### src/rtl/cache_write_combine_buffer_pkg.sv
// Shared line geometry for the write-combining buffer.
// Default word/line sizes plus helpers deriving offset and pointer field widths.
package cache_write_combine_buffer_pkg;

    localparam int WORD                  = 32;
    localparam int CACHE_LINE_SIZE       = 16;
    localparam int CACHE_LINE_BIT_LENGTH = CACHE_LINE_SIZE * 8;

    function automatic int byte_off_w(input int word_w);
        return $clog2(word_w / 8);
    endfunction

    function automatic int word_idx_w(input int words);
        return $clog2(words);
    endfunction

    function automatic int line_off_w(input int word_w, input int words);
        return byte_off_w(word_w) + word_idx_w(words);
    endfunction

    function automatic int ptr_w(input int depth);
        return (depth > 1) ? $clog2(depth) : 1;
    endfunction

endpackage

### src/rtl/wcb_line_place.sv
// Places one store word into a line-wide data image and byte-strobe vector.
// Disabled bytes are zeroed so merge logic can OR the result straight in.
module wcb_line_place #(
    parameter int WORD_W         = 32,
    parameter int WORDS_PER_LINE = 4,
    parameter int IDX_W          = 2
) (
    input  logic [WORD_W/8-1:0]                w_en,
    input  logic [IDX_W-1:0]                   word_idx,
    input  logic [WORD_W-1:0]                  wdata,
    output logic [WORD_W*WORDS_PER_LINE-1:0]   line_data,
    output logic [WORDS_PER_LINE*WORD_W/8-1:0] line_strb
);

    localparam int BYTES = WORD_W / 8;

    logic [WORD_W-1:0] masked;

    always_comb begin
        masked    = '0;
        line_data = '0;
        line_strb = '0;
        for (int b = 0; b < BYTES; b++) begin
            masked[b*8 +: 8] = w_en[b] ? wdata[b*8 +: 8] : 8'h00;
        end
        for (int w = 0; w < WORDS_PER_LINE; w++) begin
            if (word_idx == IDX_W'(w)) begin
                line_data[w*WORD_W +: WORD_W] = masked;
                line_strb[w*BYTES +: BYTES]   = w_en;
            end
        end
    end

endmodule

### src/rtl/cache_write_combine_buffer.sv
// Write-combining buffer: merges word stores into line entries held in a FIFO
// and drains closed lines through a valid/ready master port.
module cache_write_combine_buffer
    import cache_write_combine_buffer_pkg::*;
#(
    parameter int WORD_W         = WORD,
    parameter int WORDS_PER_LINE = CACHE_LINE_SIZE / (WORD / 8),
    parameter int ADDR_W         = 32,
    parameter int DEPTH          = 2,
    parameter int TIMEOUT        = 15
) (
    input  logic                                clk,
    input  logic                                rst_n,
    input  logic                                p_valid,
    output logic                                p_ready,
    input  logic [ADDR_W-1:0]                   p_addr,
    input  logic [WORD_W/8-1:0]                 p_w_en,
    input  logic [WORD_W-1:0]                   p_wdata,
    input  logic                                flush,
    output logic                                m_valid,
    input  logic                                m_ready,
    output logic [ADDR_W-1:0]                   m_line_addr,
    output logic [WORD_W*WORDS_PER_LINE-1:0]    m_line_data,
    output logic [WORDS_PER_LINE*WORD_W/8-1:0]  m_line_strb,
    output logic                                empty
);

    localparam int BYTES  = WORD_W / 8;
    localparam int LINE_W = WORD_W * WORDS_PER_LINE;
    localparam int STRB_W = WORDS_PER_LINE * BYTES;
    localparam int BO_W   = byte_off_w(WORD_W);
    localparam int IDX_W  = word_idx_w(WORDS_PER_LINE);
    localparam int OFF_W  = line_off_w(WORD_W, WORDS_PER_LINE);
    localparam int PW     = ptr_w(DEPTH);
    localparam int CW     = $clog2(DEPTH + 1);
    localparam int TW     = $clog2(TIMEOUT + 1);

    function automatic logic [PW-1:0] ptr_inc(input logic [PW-1:0] p);
        return (p == PW'(DEPTH - 1)) ? '0 : p + PW'(1);
    endfunction

    logic [DEPTH-1:0]  e_valid;
    logic [DEPTH-1:0]  e_closed;
    logic [ADDR_W-1:0] e_addr [DEPTH];
    logic [LINE_W-1:0] e_data [DEPTH];
    logic [STRB_W-1:0] e_strb [DEPTH];

    logic [PW-1:0] head;
    logic [PW-1:0] tail;
    logic [PW-1:0] young;
    logic [CW-1:0] count;
    logic [TW-1:0] timer;

    logic [ADDR_W-1:0] line_addr;
    logic [IDX_W-1:0]  word_idx;
    logic [LINE_W-1:0] pl_data;
    logic [STRB_W-1:0] pl_strb;
    logic [LINE_W-1:0] pl_mask;
    logic [LINE_W-1:0] merged_data;
    logic [STRB_W-1:0] merged_strb;

    logic young_open;
    logic store;
    logic merge;
    logic alloc;
    logic pop;
    logic close_young;
    logic unused_addr;

    assign line_addr   = {p_addr[ADDR_W-1:OFF_W], {OFF_W{1'b0}}};
    assign word_idx    = p_addr[OFF_W-1:BO_W];
    assign unused_addr = ^p_addr[BO_W-1:0];

    wcb_line_place #(
        .WORD_W         (WORD_W),
        .WORDS_PER_LINE (WORDS_PER_LINE),
        .IDX_W          (IDX_W)
    ) u_place (
        .w_en      (p_w_en),
        .word_idx  (word_idx),
        .wdata     (p_wdata),
        .line_data (pl_data),
        .line_strb (pl_strb)
    );

    always_comb begin
        pl_mask = '0;
        for (int i = 0; i < STRB_W; i++) begin
            pl_mask[i*8 +: 8] = {8{pl_strb[i]}};
        end
    end

    assign young       = (tail == '0) ? PW'(DEPTH - 1) : tail - PW'(1);
    assign young_open  = (count != '0) && !e_closed[young];
    assign merged_data = (e_data[young] & ~pl_mask) | pl_data;
    assign merged_strb = e_strb[young] | pl_strb;

    assign p_ready = (count < CW'(DEPTH));
    assign empty   = (count == '0);
    assign store   = p_valid && p_ready && (p_w_en != '0);
    assign merge   = store && young_open && !flush
                   && (e_addr[young] == line_addr);
    assign alloc   = store && !merge;
    assign m_valid = e_valid[head] && e_closed[head];
    assign pop     = m_valid && m_ready;

    // Allocation always seals the previous youngest; idle close needs no store.
    assign close_young = young_open
        && (alloc
            || (merge && (&merged_strb))
            || (!store && (flush || timer == TW'(TIMEOUT))));

    assign m_line_addr = m_valid ? e_addr[head] : '0;
    assign m_line_data = m_valid ? e_data[head] : '0;
    assign m_line_strb = m_valid ? e_strb[head] : '0;

    always_ff @(posedge clk) begin
        if (!rst_n) begin
            e_valid  <= '0;
            e_closed <= '0;
            head     <= '0;
            tail     <= '0;
            count    <= '0;
            timer    <= '0;
        end else begin
            if (pop) begin
                e_valid[head] <= 1'b0;
                head          <= ptr_inc(head);
            end
            if (close_young) begin
                e_closed[young] <= 1'b1;
            end
            if (merge) begin
                e_data[young] <= merged_data;
                e_strb[young] <= merged_strb;
            end
            if (alloc) begin
                e_valid[tail]  <= 1'b1;
                e_closed[tail] <= 1'b0;
                e_addr[tail]   <= line_addr;
                e_data[tail]   <= pl_data;
                e_strb[tail]   <= pl_strb;
                tail           <= ptr_inc(tail);
            end
            count <= count + CW'(alloc) - CW'(pop);
            if (store) begin
                timer <= '0;
            end else if (young_open && timer != TW'(TIMEOUT)) begin
                timer <= timer + TW'(1);
            end
        end
    end

endmodule

### config.mk
export PLATFORM = asap7
export DESIGN_NAME = cache_write_combine_buffer
export DESIGN_NICKNAME = d
export VERILOG_FILES = /design/src/rtl/cache_write_combine_buffer_pkg.sv /design/src/rtl/wcb_line_place.sv /design/src/rtl/cache_write_combine_buffer.sv
export SDC_FILE = /design/constraint.sdc
export NUM_CORES = 1
export LEC_CHECK = 0
export ABC_AREA = 1
export BUFFER_PORTS_ARGS = -buffer_cell BUFx2_ASAP7_75t_R
export CORE_ASPECT_RATIO = 2
export CORE_MARGIN = 2
export CORE_UTILIZATION = 60
export CORNER = BC
export CTS_CLUSTER_DIAMETER = 8
export CTS_CLUSTER_SIZE = 8
export DETAILED_ROUTE_END_ITERATION = 8
export GPL_ROUTABILITY_DRIVEN = 0
export PLACE_DENSITY = 0.82
export SYNTH_ARGS = -nofsm -noshare
export SYNTH_HDL_FRONTEND = slang
export SYNTH_SLANG_ARGS = --single-unit
### constraint.sdc
# times in ps, capacitances in fF
create_clock -name clk -period 948 [get_ports clk]
set_clock_uncertainty 20 [all_clocks]
set_input_delay 47.4 -clock clk [delete_from_list [all_inputs] [get_ports clk]]
set_output_delay 47.4 -clock clk [all_outputs]
set_load 3 [all_outputs]
Word-level counts from Yosys, hierarchy flattened
Memory sizes are Yosys's and may differ from the RTL's. A register that Yosys moved wholly into a read port is not among the register bits.
Index checks and enable logic that the tools add are counted.
Storage, ports and cells
  flip-flop bits (word level): 12
  bits in latches: 0
  memories: 3
  RAM bits: 344
  bits in read-only memories: 0
Memory list
  e_data: words 2, bits a word 128, read ports 2, clocked after Yosys merged registers in 1, wr ports 1, line cache_write_combine_buffer.sv:45  | logic [LINE_W-1:0] e_data [DEPTH];
  e_addr: words 2, bits a word 28, read ports 2, clocked after Yosys merged registers in 1, wr ports 1, line cache_write_combine_buffer.sv:44  | logic [ADDR_W-1:0] e_addr [DEPTH];
  e_strb: words 2, bits a word 16, read ports 2, clocked after Yosys merged registers in 1, wr ports 1, line cache_write_combine_buffer.sv:46  | logic [STRB_W-1:0] e_strb [DEPTH];
Operators by class
  eq/ne operators: 6
  order comparisons: 7
  shift-type cells: 0
  bitwise logic cells: 11
  multiplexer cells: 54
  reductions and logical operators: 31
  multipliers: 0
  add/sub/neg operators: 6
  div/mod/pow operators: 0
Operator list (number)
  2-to-1 mux 128 bit: 2
  2-to-1 mux 32 bit: 5
  AND 128 bit: 1
  inverter 128 bit: 1
  OR 128 bit: 1
  OR reduction 128 bit: 1
  equality test 32 bit: 1
  2-to-1 mux 16 bit: 2
  2-to-1 mux 8 bit: 4
  2-to-1 mux 1 bit: 28
  logical AND 1 bit: 16
  2-to-1 mux 4 bit: 4
  OR 16 bit: 1
  AND reduction 16 bit: 1
  OR reduction 16 bit: 1
  2-to-1 mux 2 bit: 6
  < comparator 1 x 2 -> 1 bit (second input constant): 3
  adder 4 x 1 -> 4 bit (second input constant): 1
  AND 2 bit: 2
  equality test 2 bit (second input constant): 2
  equality test 4 bit (second input constant): 1
  logical NOT 1 bit: 4
  logical NOT 2 bit: 2
  != test 4 bit (second input constant): 1
  other kinds (15): 24

Depth between registers and ports, before layout
Gate-level depths: netlist of run 1.
  word-level depth: 18
  depth in mapped cells: 20
  depth with buffers taken out: 14

Modules after synthesis
Synthesis of run 1 repeated with hierarchy kept, for this count alone.
Second synthesis, totals
  cell total of the unflattened synthesis: 3531
  area total of the unflattened synthesis: 383.862 µm²
By module, submodules not included
  cache_write_combine_buffer: area an instance 364.383 µm², instances 1, cells an instance 3329
  wcb_line_place: area an instance 19.479 µm², instances 1, cells an instance 202

Least setup slack after synthesis of run 1
No wires, ideal clock.
  kind: register to register
  start point: reg tail
  end point: mem e_addr[1][15] (netlist bit)
  stages on the path, launching flop included: 19
  arrival: 297.5 ps
  data required time: 912.9 ps
  setup time: 15.1 ps
  slack: 615.3 ps
  path through: DFFHQNx1 -> INVx3 -> BUFx4f -> NOR2x1 -> OAI21x1 -> NAND2x1 -> NOR2x1 -> NAND2x1 -> NOR2x1 -> NAND2x1 -> NOR2x2 -> NOR2x2 -> BUFx6f -> NAND2x2 -> BUFx6f -> INVx2 -> BUFx4f -> BUFx4f -> AO21x1
On the way
  longest elaborated chain between the ends: 14
  elaborated cells between the ends (all ways): 16
  those cells by class: add/sub (1); eq/ne (1); mux (6); reduce/logical (7); memory (1)
RTL lines
  start: declaration: line cache_write_combine_buffer.sv:49  | logic [PW-1:0] tail;
  start signal: assignment: line cache_write_combine_buffer.sv:143  | tail <= ptr_inc(tail);
  branches (longest 14 deep; another with memory (2 x 28 bit))
  end: declaration: line cache_write_combine_buffer.sv:44
Parallel ways; which one is timed is not known. The select of a mux whose other input is x is not followed.

Worst setup path in the final report of run 1
  start point: reg tail
  end point: mem e_data[0][23] (netlist bit)
On the way
  longest elaborated chain between the ends: 16
  elaborated cells between the ends (all ways): 26
  those cells by class: add/sub (1); eq/ne (1); mux (12); bitwise (2); reduce/logical (8); memory (2)
RTL lines (line)
  branches (longest 16 deep; another with memory (2 x 28 bit))
  end: declaration: cache_write_combine_buffer.sv:45
Parallel ways; which one is timed is not known. The select of a mux whose other input is x is not followed.

==> flow_summary.yaml, run 1 <==
final_layout:
  syn2layout_area_growth_pct: 8.97
  final_util_pct: 66.2
  nNetsFinal: 3798
  final_layout_size_suffix_gt1_share_pct: 22.3
  diodes: 0
  design_area_um2: 415
clock_network:
  h-tree-depth: 2
  cts_root_buffer: "BUFx8"
  cts_buffers: 50
  cts_hold_buf: 94
  clkSinkCount: 357
  post_cts.repair.setup_buffers: 0
  clk_latency_ps: 77
  clk_pin_slew_ps: 8
  clockBufferDepth: 3
  cts_tree: "done"
  cts_resized: 0
routing:
  vias: 28700
  remaining_drc_errors: 0
  viasPerCell: 7.18
  dr.first_iter.drc_count: 523
  wire_per_inst_um: 2.38
  totalWireLength_um: 9530
  ant_nets: 0
  drtPass1Iterations: 4
yosys:
  ys_ff_latch: 357
  synth_top_area_cell: "DFFHQNx1"
  synthTopCellsByArea: "DFFHQNx1, NAND2x1, OAI21x1"
  async_flop_share_pct: 0
  yosysWarnings: 1
  synth.yosys.seq_area_share_pct: 27.4
  avgSynthCellArea_um2: 0.108
  syn_area_um2: 381
  synth_flop_cell: "DFFHQNx1"
  synth.most_common_cell: "NAND2x1"
  synth_top_area_share_pct: 27.4
  synthTopCellsByCount: "NAND2x1, OAI21x1, INVx1, NOR2x1, AO21x1"
  syn_inst: 3528
  synth.lib_cells_used.distinct: 29
setup_path:
  cp_common_cell: "NAND2x1"
  regToRegEndpoint: "e_data[0][23]"
  crit_required_ps: 984
  crit_path_max_incr_delay_ps: 95
  cp-start-kind: "flip-flop"
  path_class: "flip-flop to flip-flop"
  r2r_start: "tail"
  path_cells: "INVx4 -> NAND2x1 -> AOI21x1 -> NOR2x1 -> NAND2x1 -> NOR3x1 -> NAND2x1 -> NOR2x2 -> NOR2x2 -> NAND2x2 -> NAND2x2 -> BUFx3 -> OAI21x1 -> NAND2x1"
  critPathArrivalTime_ps: 720
  r2r_cells: 14
  crit_path_top_delay_cell: "DFFHQNx3"
  crit_fanout: 65
  endpoint_kind: "flip-flop"
  regToRegSetupSlack_ps: 264
die:
  core-area_um2: 626
  start_util_pct: 60.8
  die_area_um2: 864
  rows: 131
  fp.dieW_um: 21.8
  io_pins: 252
  die_y_um: 39.6
sta:
  slew_headroom_pct: -6.37
  holdWs_ps: 4.35
  final.setup.tns_ps: 0
  finalMaxSlewViolations: 20
  rsz0062_at_grt: "no"
  fin_crit_sh_pct: 72.2
  fin_ws_ps: 264
  setup_viol: 0
  finalHoldViolations: 0
  fmax_mhz: 1460
  worst_pin_slew_ps: 340
  fin_crit_ps: 684
power:
  p_leak_nw: 264
  vdd_ir_drop_max_mv: 2.22
  power.density_mw_per_mm2: 6740
global_route:
  grtUsageTotal_pct: 13.0
  first_global_vias: 27000
  grt.overflow.total: 0
  grt_start_max_net_pins: 109
  grt_first_pass_wirelength_um: 14400
worst_hold_path:
  whs_path_depth: 5
  holdCritPathClass: "input port to flip-flop"
  whs_endpoint: "e_addr[0][17]"
  min_from: "p_addr[21]"
placement:
  dp_hpwl_um: 6600
  io_buffers: 245
  dpl_cell_area_um2: 391
  place_ws_ps: 294
run:
  drv_cap: 0
run_status:
  violations: "slew limit"
  status: "finished, violations left"
## routing by layer
metal	part of all wire (%)	vias up	wire (um)	global-route usage [%]
M3	53	1706	5090	29.6
M5	4.4	2	423	3.78
M1	-	11300	-	-
M6	0.063	0	6	0
M4	12	244	1110	4.04
M7	0	-	0	0
M2	30	15400	2890	24.9
## layout by cell type, fill, tap and decap left out, types with 4 or more instances in the layout
cell type and count:
AO221x1 16, TIELOx1 4, AO21x1 360, BUFx6f 11, AOI21x1 27, BUFx2 347
BUFx8 5, BUFx3 32, NAND2x2 7, DFFHQNx1 355, XOR2x2 7, NAND3x1 7
NOR2x1 361, BUFx16f 46, AND2x2 343, OAI22x1 8, NAND2x1 854, AND3x1 16
INVx1 407, OAI21x1 480, OA21x2 22
## sequential cells by signal, indices dropped and copies added (netlist names), named ones only
name      cells
count         2
e_addr       56
e_closed      2
e_data      256
e_strb       32
e_valid       2
head          1
tail          1
timer         4
## final cells by class
class	instances	area [um^2]
clock buffer	60	16.4
multi-input combinational	2518	239
inverter	411	18.1
tie	4	0.175
timing repair buffer	383	29.4
tap	262	7.64
fill	3562	212
sequential	357	104
clock inverter	1	0.146
## where the power goes
| part | internal [mW] | total [mW] | switching (mW) |
|---|---|---|---|
| Combinational | 0.433 | 1.02 | 0.588 |
| Clock | 0.486 | 0.746 | 0.261 |
| Sequential | 0.883 | 1.03 | 0.143 |
| Total | 1.80 | 2.79 | 0.992 |
## through the flow
stage	cells	power, mW
2_1_floorplan	3531	1.93
3_3_place_gp	3840	2.02
3_5_place_dp	3841	2.03
4_1_cts	3996	2.79
5_1_grt	3996	2.87
6_report	3996	2.79
## cells by family (layout without fill, tap and decap cells)
family          count (synthesis)  count (layout)  share of synthesized area (%)
compound gates                916             916                           25.4
other cells                     1               4                         0.0115
simple gates                 1595            1595                           37.0
flops                         357             357                           27.4
xor+xnor                        7               7                          0.295
buf+inv                       652             855                           9.93
## critical path: cells and delay by family (launching register included)
kind / cells / cell delay, ps
AOI/OAI and AO/OA: 2 / 29
buffers and inverters: 2 / 139
and+or+nand+nor: 10 / 287
DFF: 1 / 95
## worst max-delay path by stage
stage / startpoint / end / slack (ps) / cells past startpoint
after detailed placement: tail / e_data[0][25] / 294 / 14
after CTS: tail / e_data[0][25] / 288 / 14
after global placement: tail / e_data[0][23] / 304 / 14
final: tail / e_data[0][23] / 264 / 14
after global routing: tail / e_data[0][26] / 254 / 14
after floorplan: tail / e_addr[1][15] / 615 / 18
Power figures use the tool's default switching activity.
==> run 2: changes to the inputs <==
Settings changed: CORE_UTILIZATION 60 to 55, PLACE_DENSITY 0.82 to 0.79.
Clock period 948 ps to 575 ps, I/O delays scaled along.
==> run 2 against run 1 <==
Against the previous run: the run now ends clean; worst hold slack worse by 1.3 ps; via count is 3.4% higher; cell area is 2.7% higher; critical endpoint is now e_data[1][50]; highest routed layer is now M5.
==> flow_summary.yaml, run 2 (synthesis results as in run 1) <==
power:
  power_switching_mw: 1.64
  seqPwrFrac_pct: 36.6
  internal_power_mw: 2.97
  comb_power_share_pct: 37.0
  p_leak_nw: 272
  vdd_ir_drop_max_mv: 3.91
  power.density_mw_per_mm2: 10800
  swShare_pct: 35.6
  power_frac_clock_pct: 26.3
die:
  start_util_pct: 55.6
  rows: 137
  die_y_um: 41.2
  core-area_um2: 685
  die_area_um2: 931
  fp.dieW_um: 22.6
  io_pins: 252
routing:
  wire_per_inst_um: 2.32
  viasPerCell: 7.16
  remaining_drc_errors: 0
  drtPass1Iterations: 4
  totalWireLength_um: 9630
  vias: 29700
  dr.first_iter.drc_count: 433
  ant_nets: 0
global_route:
  grt.overflow.total: 0
  grtUsageTotal_pct: 12.1
  grt_first_pass_wirelength_um: 14600
  grt_start_max_net_pins: 112
  first_global_vias: 27800
setup_path:
  path_class: "flip-flop to flip-flop"
  crit_fanout: 111
  cp-start-kind: "flip-flop"
  cp_common_cell: "NAND2x1"
  crit_required_ps: 619
  regToRegSetupSlack_ps: 5
  critPathArrivalTime_ps: 614
  path_cells: "BUFx6f -> NAND2x1 -> AOI21x1 -> NOR2x1 -> NAND2x1 -> NOR3x1 -> NAND2x1 -> NOR2x2 -> NOR2x2 -> NAND2x2 -> AOI21x1 -> BUFx24 -> NAND2x1 -> NAND2x1"
  worst-path-buf-inv: 2
  crit_path_max_incr_delay_ps: 54
  endpoint_kind: "flip-flop"
  r2r_cells: 14
  crit_family: "simple AND/OR/NAND/NOR gates"
  crit_path_top_delay_cell: "DFFHQNx3"
  path_depth: 14
sta:
  worst_pin_slew_ps: 260
  finalMaxSlewViolations: 0
  rsz0062_at_grt: "no"
  final.setup.tns_ps: 0
  fmax_mhz: 1750
  fin_crit_sh_pct: 99.2
  fin_ws_ps: 4.87
  setup_viol: 0
  slew_headroom_pct: 18.8
  finalHoldViolations: 0
  fin_crit_ps: 570
  holdWs_ps: 3.09
placement:
  dp_hpwl_um: 6610
  placed_cells: 3860
  place_ws_ps: 114
  io_buffers: 245
clock_network:
  h-tree-depth: 2
  clk_pin_slew_ps: 8
  post_cts.repair.setup_buffers: 0
  cts_hold_buf: 227
  clk_latency_ps: 76
  cts_resized: 0
  cts_buffers: 50
  clockBufferDepth: 3
  clkSinkCount: 357
  cts_root_buffer: "BUFx8"
  cts_tree: "done"
final_layout:
  layoutNonFillerInstCount: 4146
  mostFrequentLayoutCells: "NAND2x1, OAI21x1, BUFx2"
  fillers: 3710
  top_register: "e_data"
  regArea_um2: 104
  syn2layout_area_growth_pct: 11.9
  top_regs: "e_data x256, e_addr x56, e_strb x32"
  largest_reg_flops: 256
  diodes: 0
  final_common_cell: "NAND2x1"
  multi_input_area_um2: 239
  nNetsFinal: 3938
  final_layout_size_suffix_gt1_share_pct: 25.1
  final_util_pct: 62.2
run:
  drv_cap: 0
worst_hold_path:
  holdCritPathClass: "input port to flip-flop"
  whs_path_depth: 5
run_status:
  status: "complete, no violations"
==> run 2: changes by cell type in the layout (fill, tap and decap cells not counted), sizes merged <==
cell / change
INV: -1
CKINVDC: +1
BUF: +138
==> run 2: area by class of cell <==
| type | instances | area share [%] |
|---|---|---|
| clock buffers | 58 | 3.77 |
| flip-flops and latches | 357 | 24.5 |
| well taps | 274 | 1.88 |
| inverters | 411 | 4.25 |
| clock inverters | 1 | 0.0890 |
| multi-input cells | 2518 | 56.0 |
| repair buffers | 523 | 9.48 |
| tie cells | 4 | 0.0411 |
==> run 2: per-layer routing <==
layer | global-route usage, % | wire length, um | vias up
M1 | - | - | 11600
M2 | 24.2 | 3070 | 16100
M3 | 28.2 | 5220 | 1792
M4 | 2.88 | 1030 | 215
M5 | 2.79 | 318 | 0
M6 | 0 | 0 | 0
M7 | 0 | 0 | -
==> run 2: worst register-to-register path, stage by stage (launching register included) <==
cell	delay [ps]
DFFHQNx3	54
BUFx6f	33
NAND2x1	120
AOI21x1	16
NOR2x1	11
NAND2x1	9
NOR3x1	12
NAND2x1	16
NOR2x2	16
NOR2x2	27
NAND2x2	34
AOI21x1	23
BUFx24	35
NAND2x1	123
NAND2x1	9
==> run 2: path summary, 6_finish.rpt <==
kind | from | to
setup reg to reg | tail | e_data[1][50]
hold reg to reg | e_closed[1] | e_closed[1]
setup / recovery | tail | e_data[1][50]
hold / removal | p_w_en[1] | e_strb[1][9]
==> run 2: power by group through the flow <==
stage          Clock (mW)  Sequential [mW]  Combinational [mW]
2_1_floorplan           0             1.68                1.50
3_3_place_gp            0             1.70                1.62
3_5_place_dp            0             1.71                1.64
4_1_cts              1.22             1.69                1.70
5_1_grt              1.25             1.70                1.78
6_report             1.21             1.69                1.71
==> run 2: per-stage QoR <==
| stage | total power, mW | instance area, um^2 |
|---|---|---|
| 3_3_place_gp | 3.33 | 393 |
| 3_5_place_dp | 3.34 | 393 |
| 2_1_floorplan | 3.18 | 381 |
| 5_1_grt | 4.73 | 426 |
| 4_1_cts | 4.60 | 426 |
| 6_report | 4.61 | 426 |
==> run 3: changes to the inputs <==
Settings changed: CORE_MARGIN 2 to 3.
==> run 3 against run 2 <==
Against the previous run: sequential power hardly changed; power is 0.80% higher; cell area is 0.60% higher; non-clock buffer count is 19 higher; combinational power hardly changed; critical path depth is 1 higher; sequential share of layout area is 0.14 points lower; worst setup slack better by 89 ps; routed wire length is 3.2% higher; fmax is 18% higher; largest cell class unchanged.
==> flow_summary.yaml, run 3 (synthesis results as in run 1) <==
sta:
  finalMaxSlewViolations: 0
  rsz0062_at_grt: "no"
  fin_crit_sh_pct: 83.7
  fin_crit_ps: 481
  slew_headroom_pct: 2.98
  fin_ws_ps: 93.8
  final.setup.tns_ps: 0
  finalHoldViolations: 0
  holdWs_ps: 6.88
  worst_pin_slew_ps: 310
  fmax_mhz: 2080
  setup_viol: 0
final_layout:
  final_common_cell: "NAND2x1"
  top_regs: "e_data x256, e_addr x56, e_strb x32"
  nNetsFinal: 3957
  top_register: "e_data"
  largest_reg_flops: 256
  fillers: 3657
  final_layout_size_suffix_gt1_share_pct: 25.5
  syn2layout_area_growth_pct: 12.6
  mostFrequentLayoutCells: "NAND2x1, BUFx2, OAI21x1"
  diodes: 0
  design_area_um2: 428
routing:
  vias: 29600
  ant_nets: 0
  drtPass1Iterations: 5
  wire_per_inst_um: 2.39
  viasPerCell: 7.11
  totalWireLength_um: 9940
  remaining_drc_errors: 0
  dr.first_iter.drc_count: 462
clock_network:
  cts_resized: 0
  cts_hold_buf: 236
  cts_tree: "done"
  h-tree-depth: 2
  post_cts.repair.setup_buffers: 0
  cts_buffers: 50
  cts_root_buffer: "BUFx8"
  clockBufferDepth: 3
  clkSinkCount: 357
  clk_pin_slew_ps: 9
  clk_latency_ps: 79
worst_hold_path:
  min_from: "p_w_en[0]"
  whs_endpoint: "e_strb[0][12]"
  whs_path_depth: 5
  holdCritPathClass: "input port to flip-flop"
die:
  die_y_um: 43.2
  io_pins: 252
  rows: 136
  fp.dieW_um: 24.6
  die_area_mm2: 0.00106
  core-area_um2: 682
  start_util_pct: 55.8
setup_path:
  endpoint_kind: "flip-flop"
  regToRegSetupSlack_ps: 94
  crit_family: "simple AND/OR/NAND/NOR gates"
  path_class: "flip-flop to flip-flop"
  worst-path-buf-inv: 3
  crit_fanout: 26
  critPathArrivalTime_ps: 520
  crit_required_ps: 614
  cp_common_cell: "NAND2x1"
  crit_path_max_incr_delay_ps: 77
  path_cells: "INVx4 -> BUFx6f -> NAND2x1 -> AOI21x1 -> NOR2x1 -> NAND2x1 -> NOR3x1 -> NAND2x1 -> NOR2x2 -> NOR2x2 -> NAND2x2 -> NAND2x2 -> BUFx6f -> OAI21x1 -> NAND2x1"
  regToRegEndpoint: "e_data[1][49]"
  r2r_start: "tail"
  r2r_cells: 15
  cp-start-kind: "flip-flop"
  crit_path_top_delay_cell: "DFFHQNx3"
run:
  drv_cap: 0
global_route:
  grtUsageTotal_pct: 10.9
  grt_first_pass_wirelength_um: 14900
  grt.overflow.total: 0
  grt_start_max_net_pins: 105
  first_global_vias: 27400
power:
  power.density_mw_per_mm2: 10800
  vdd_ir_drop_max_mv: 3.41
  p_leak_nw: 273
  power_mw: 4.65
placement:
  dpl_cell_area_um2: 394
  place_ws_ps: 112
  dp_hpwl_um: 6950
  io_buffers: 245
run_status:
  status: "complete, no violations"
-- run 3: cell types whose count changed in the layout (fill, tap and decap cells not counted), sizes merged --
cell,delta
CKINVDC,+1
BUF,+21
-- run 3: how the worst max path moves through the flow --
| stage | start | end | slack, ps | cells after the start |
|---|---|---|---|---|
| 2_1_floorplan | tail | e_addr[1][15] | 242 | 18 |
| 3_3_place_gp | tail | e_data[1][6] | 114 | 15 |
| 3_5_place_dp | tail | e_data[1][4] | 112 | 15 |
| 4_1_cts | tail | e_data[1][4] | 106 | 15 |
| 5_1_grt | tail | e_data[1][119] | 85 | 15 |
| 6_report | tail | e_data[1][49] | 94 | 15 |
-- run 3: area by class of cell --
cell class	count	area (um^2)	area share, %
multi-input combinational	2518	239	55.7
sequential	357	104	24.3
timing repair buffer	542	42.2	9.85
inverter	411	18.1	4.22
clock buffer	60	16.4	3.84
tap	272	7.93	1.85
clock inverter	2	0.758	0.177
tie	4	0.175	0.0408
-- run 3: through the flow --
step                      std cells  util, %
after detailed placement       3868     57.8
after CTS                      4166     62.8
final                          4166     62.8
after global routing           4166     62.8
after global placement         3868     57.8
after floorplan                3531        -
-- run 3: worst reg2reg max path: cells and delay by family, from the launching register on --
kind,cells,stage delay [ps]
simple gates,10,230
buf+inv,3,108
flops,1,77
compound gates,2,30
-- run 3: per-layer routing --
metal	track usage [%]	routed length [um]	share of wire, %	vias to the layer above
M1	-	-	-	11600
M4	3.96	1240	12	218
M6	0	0	0	2
M5	2.76	356	3.6	2
M2	21.4	3140	32	16000
M7	0	5	0.050	-
M3	24.3	5200	52	1778
-- run 3: where the power goes --
| group | internal [mW] | switching, mW | total (mW) |
|---|---|---|---|
| logic | 0.734 | 0.974 | 1.71 |
| registers | 1.45 | 0.234 | 1.69 |
| clock network | 0.808 | 0.441 | 1.25 |
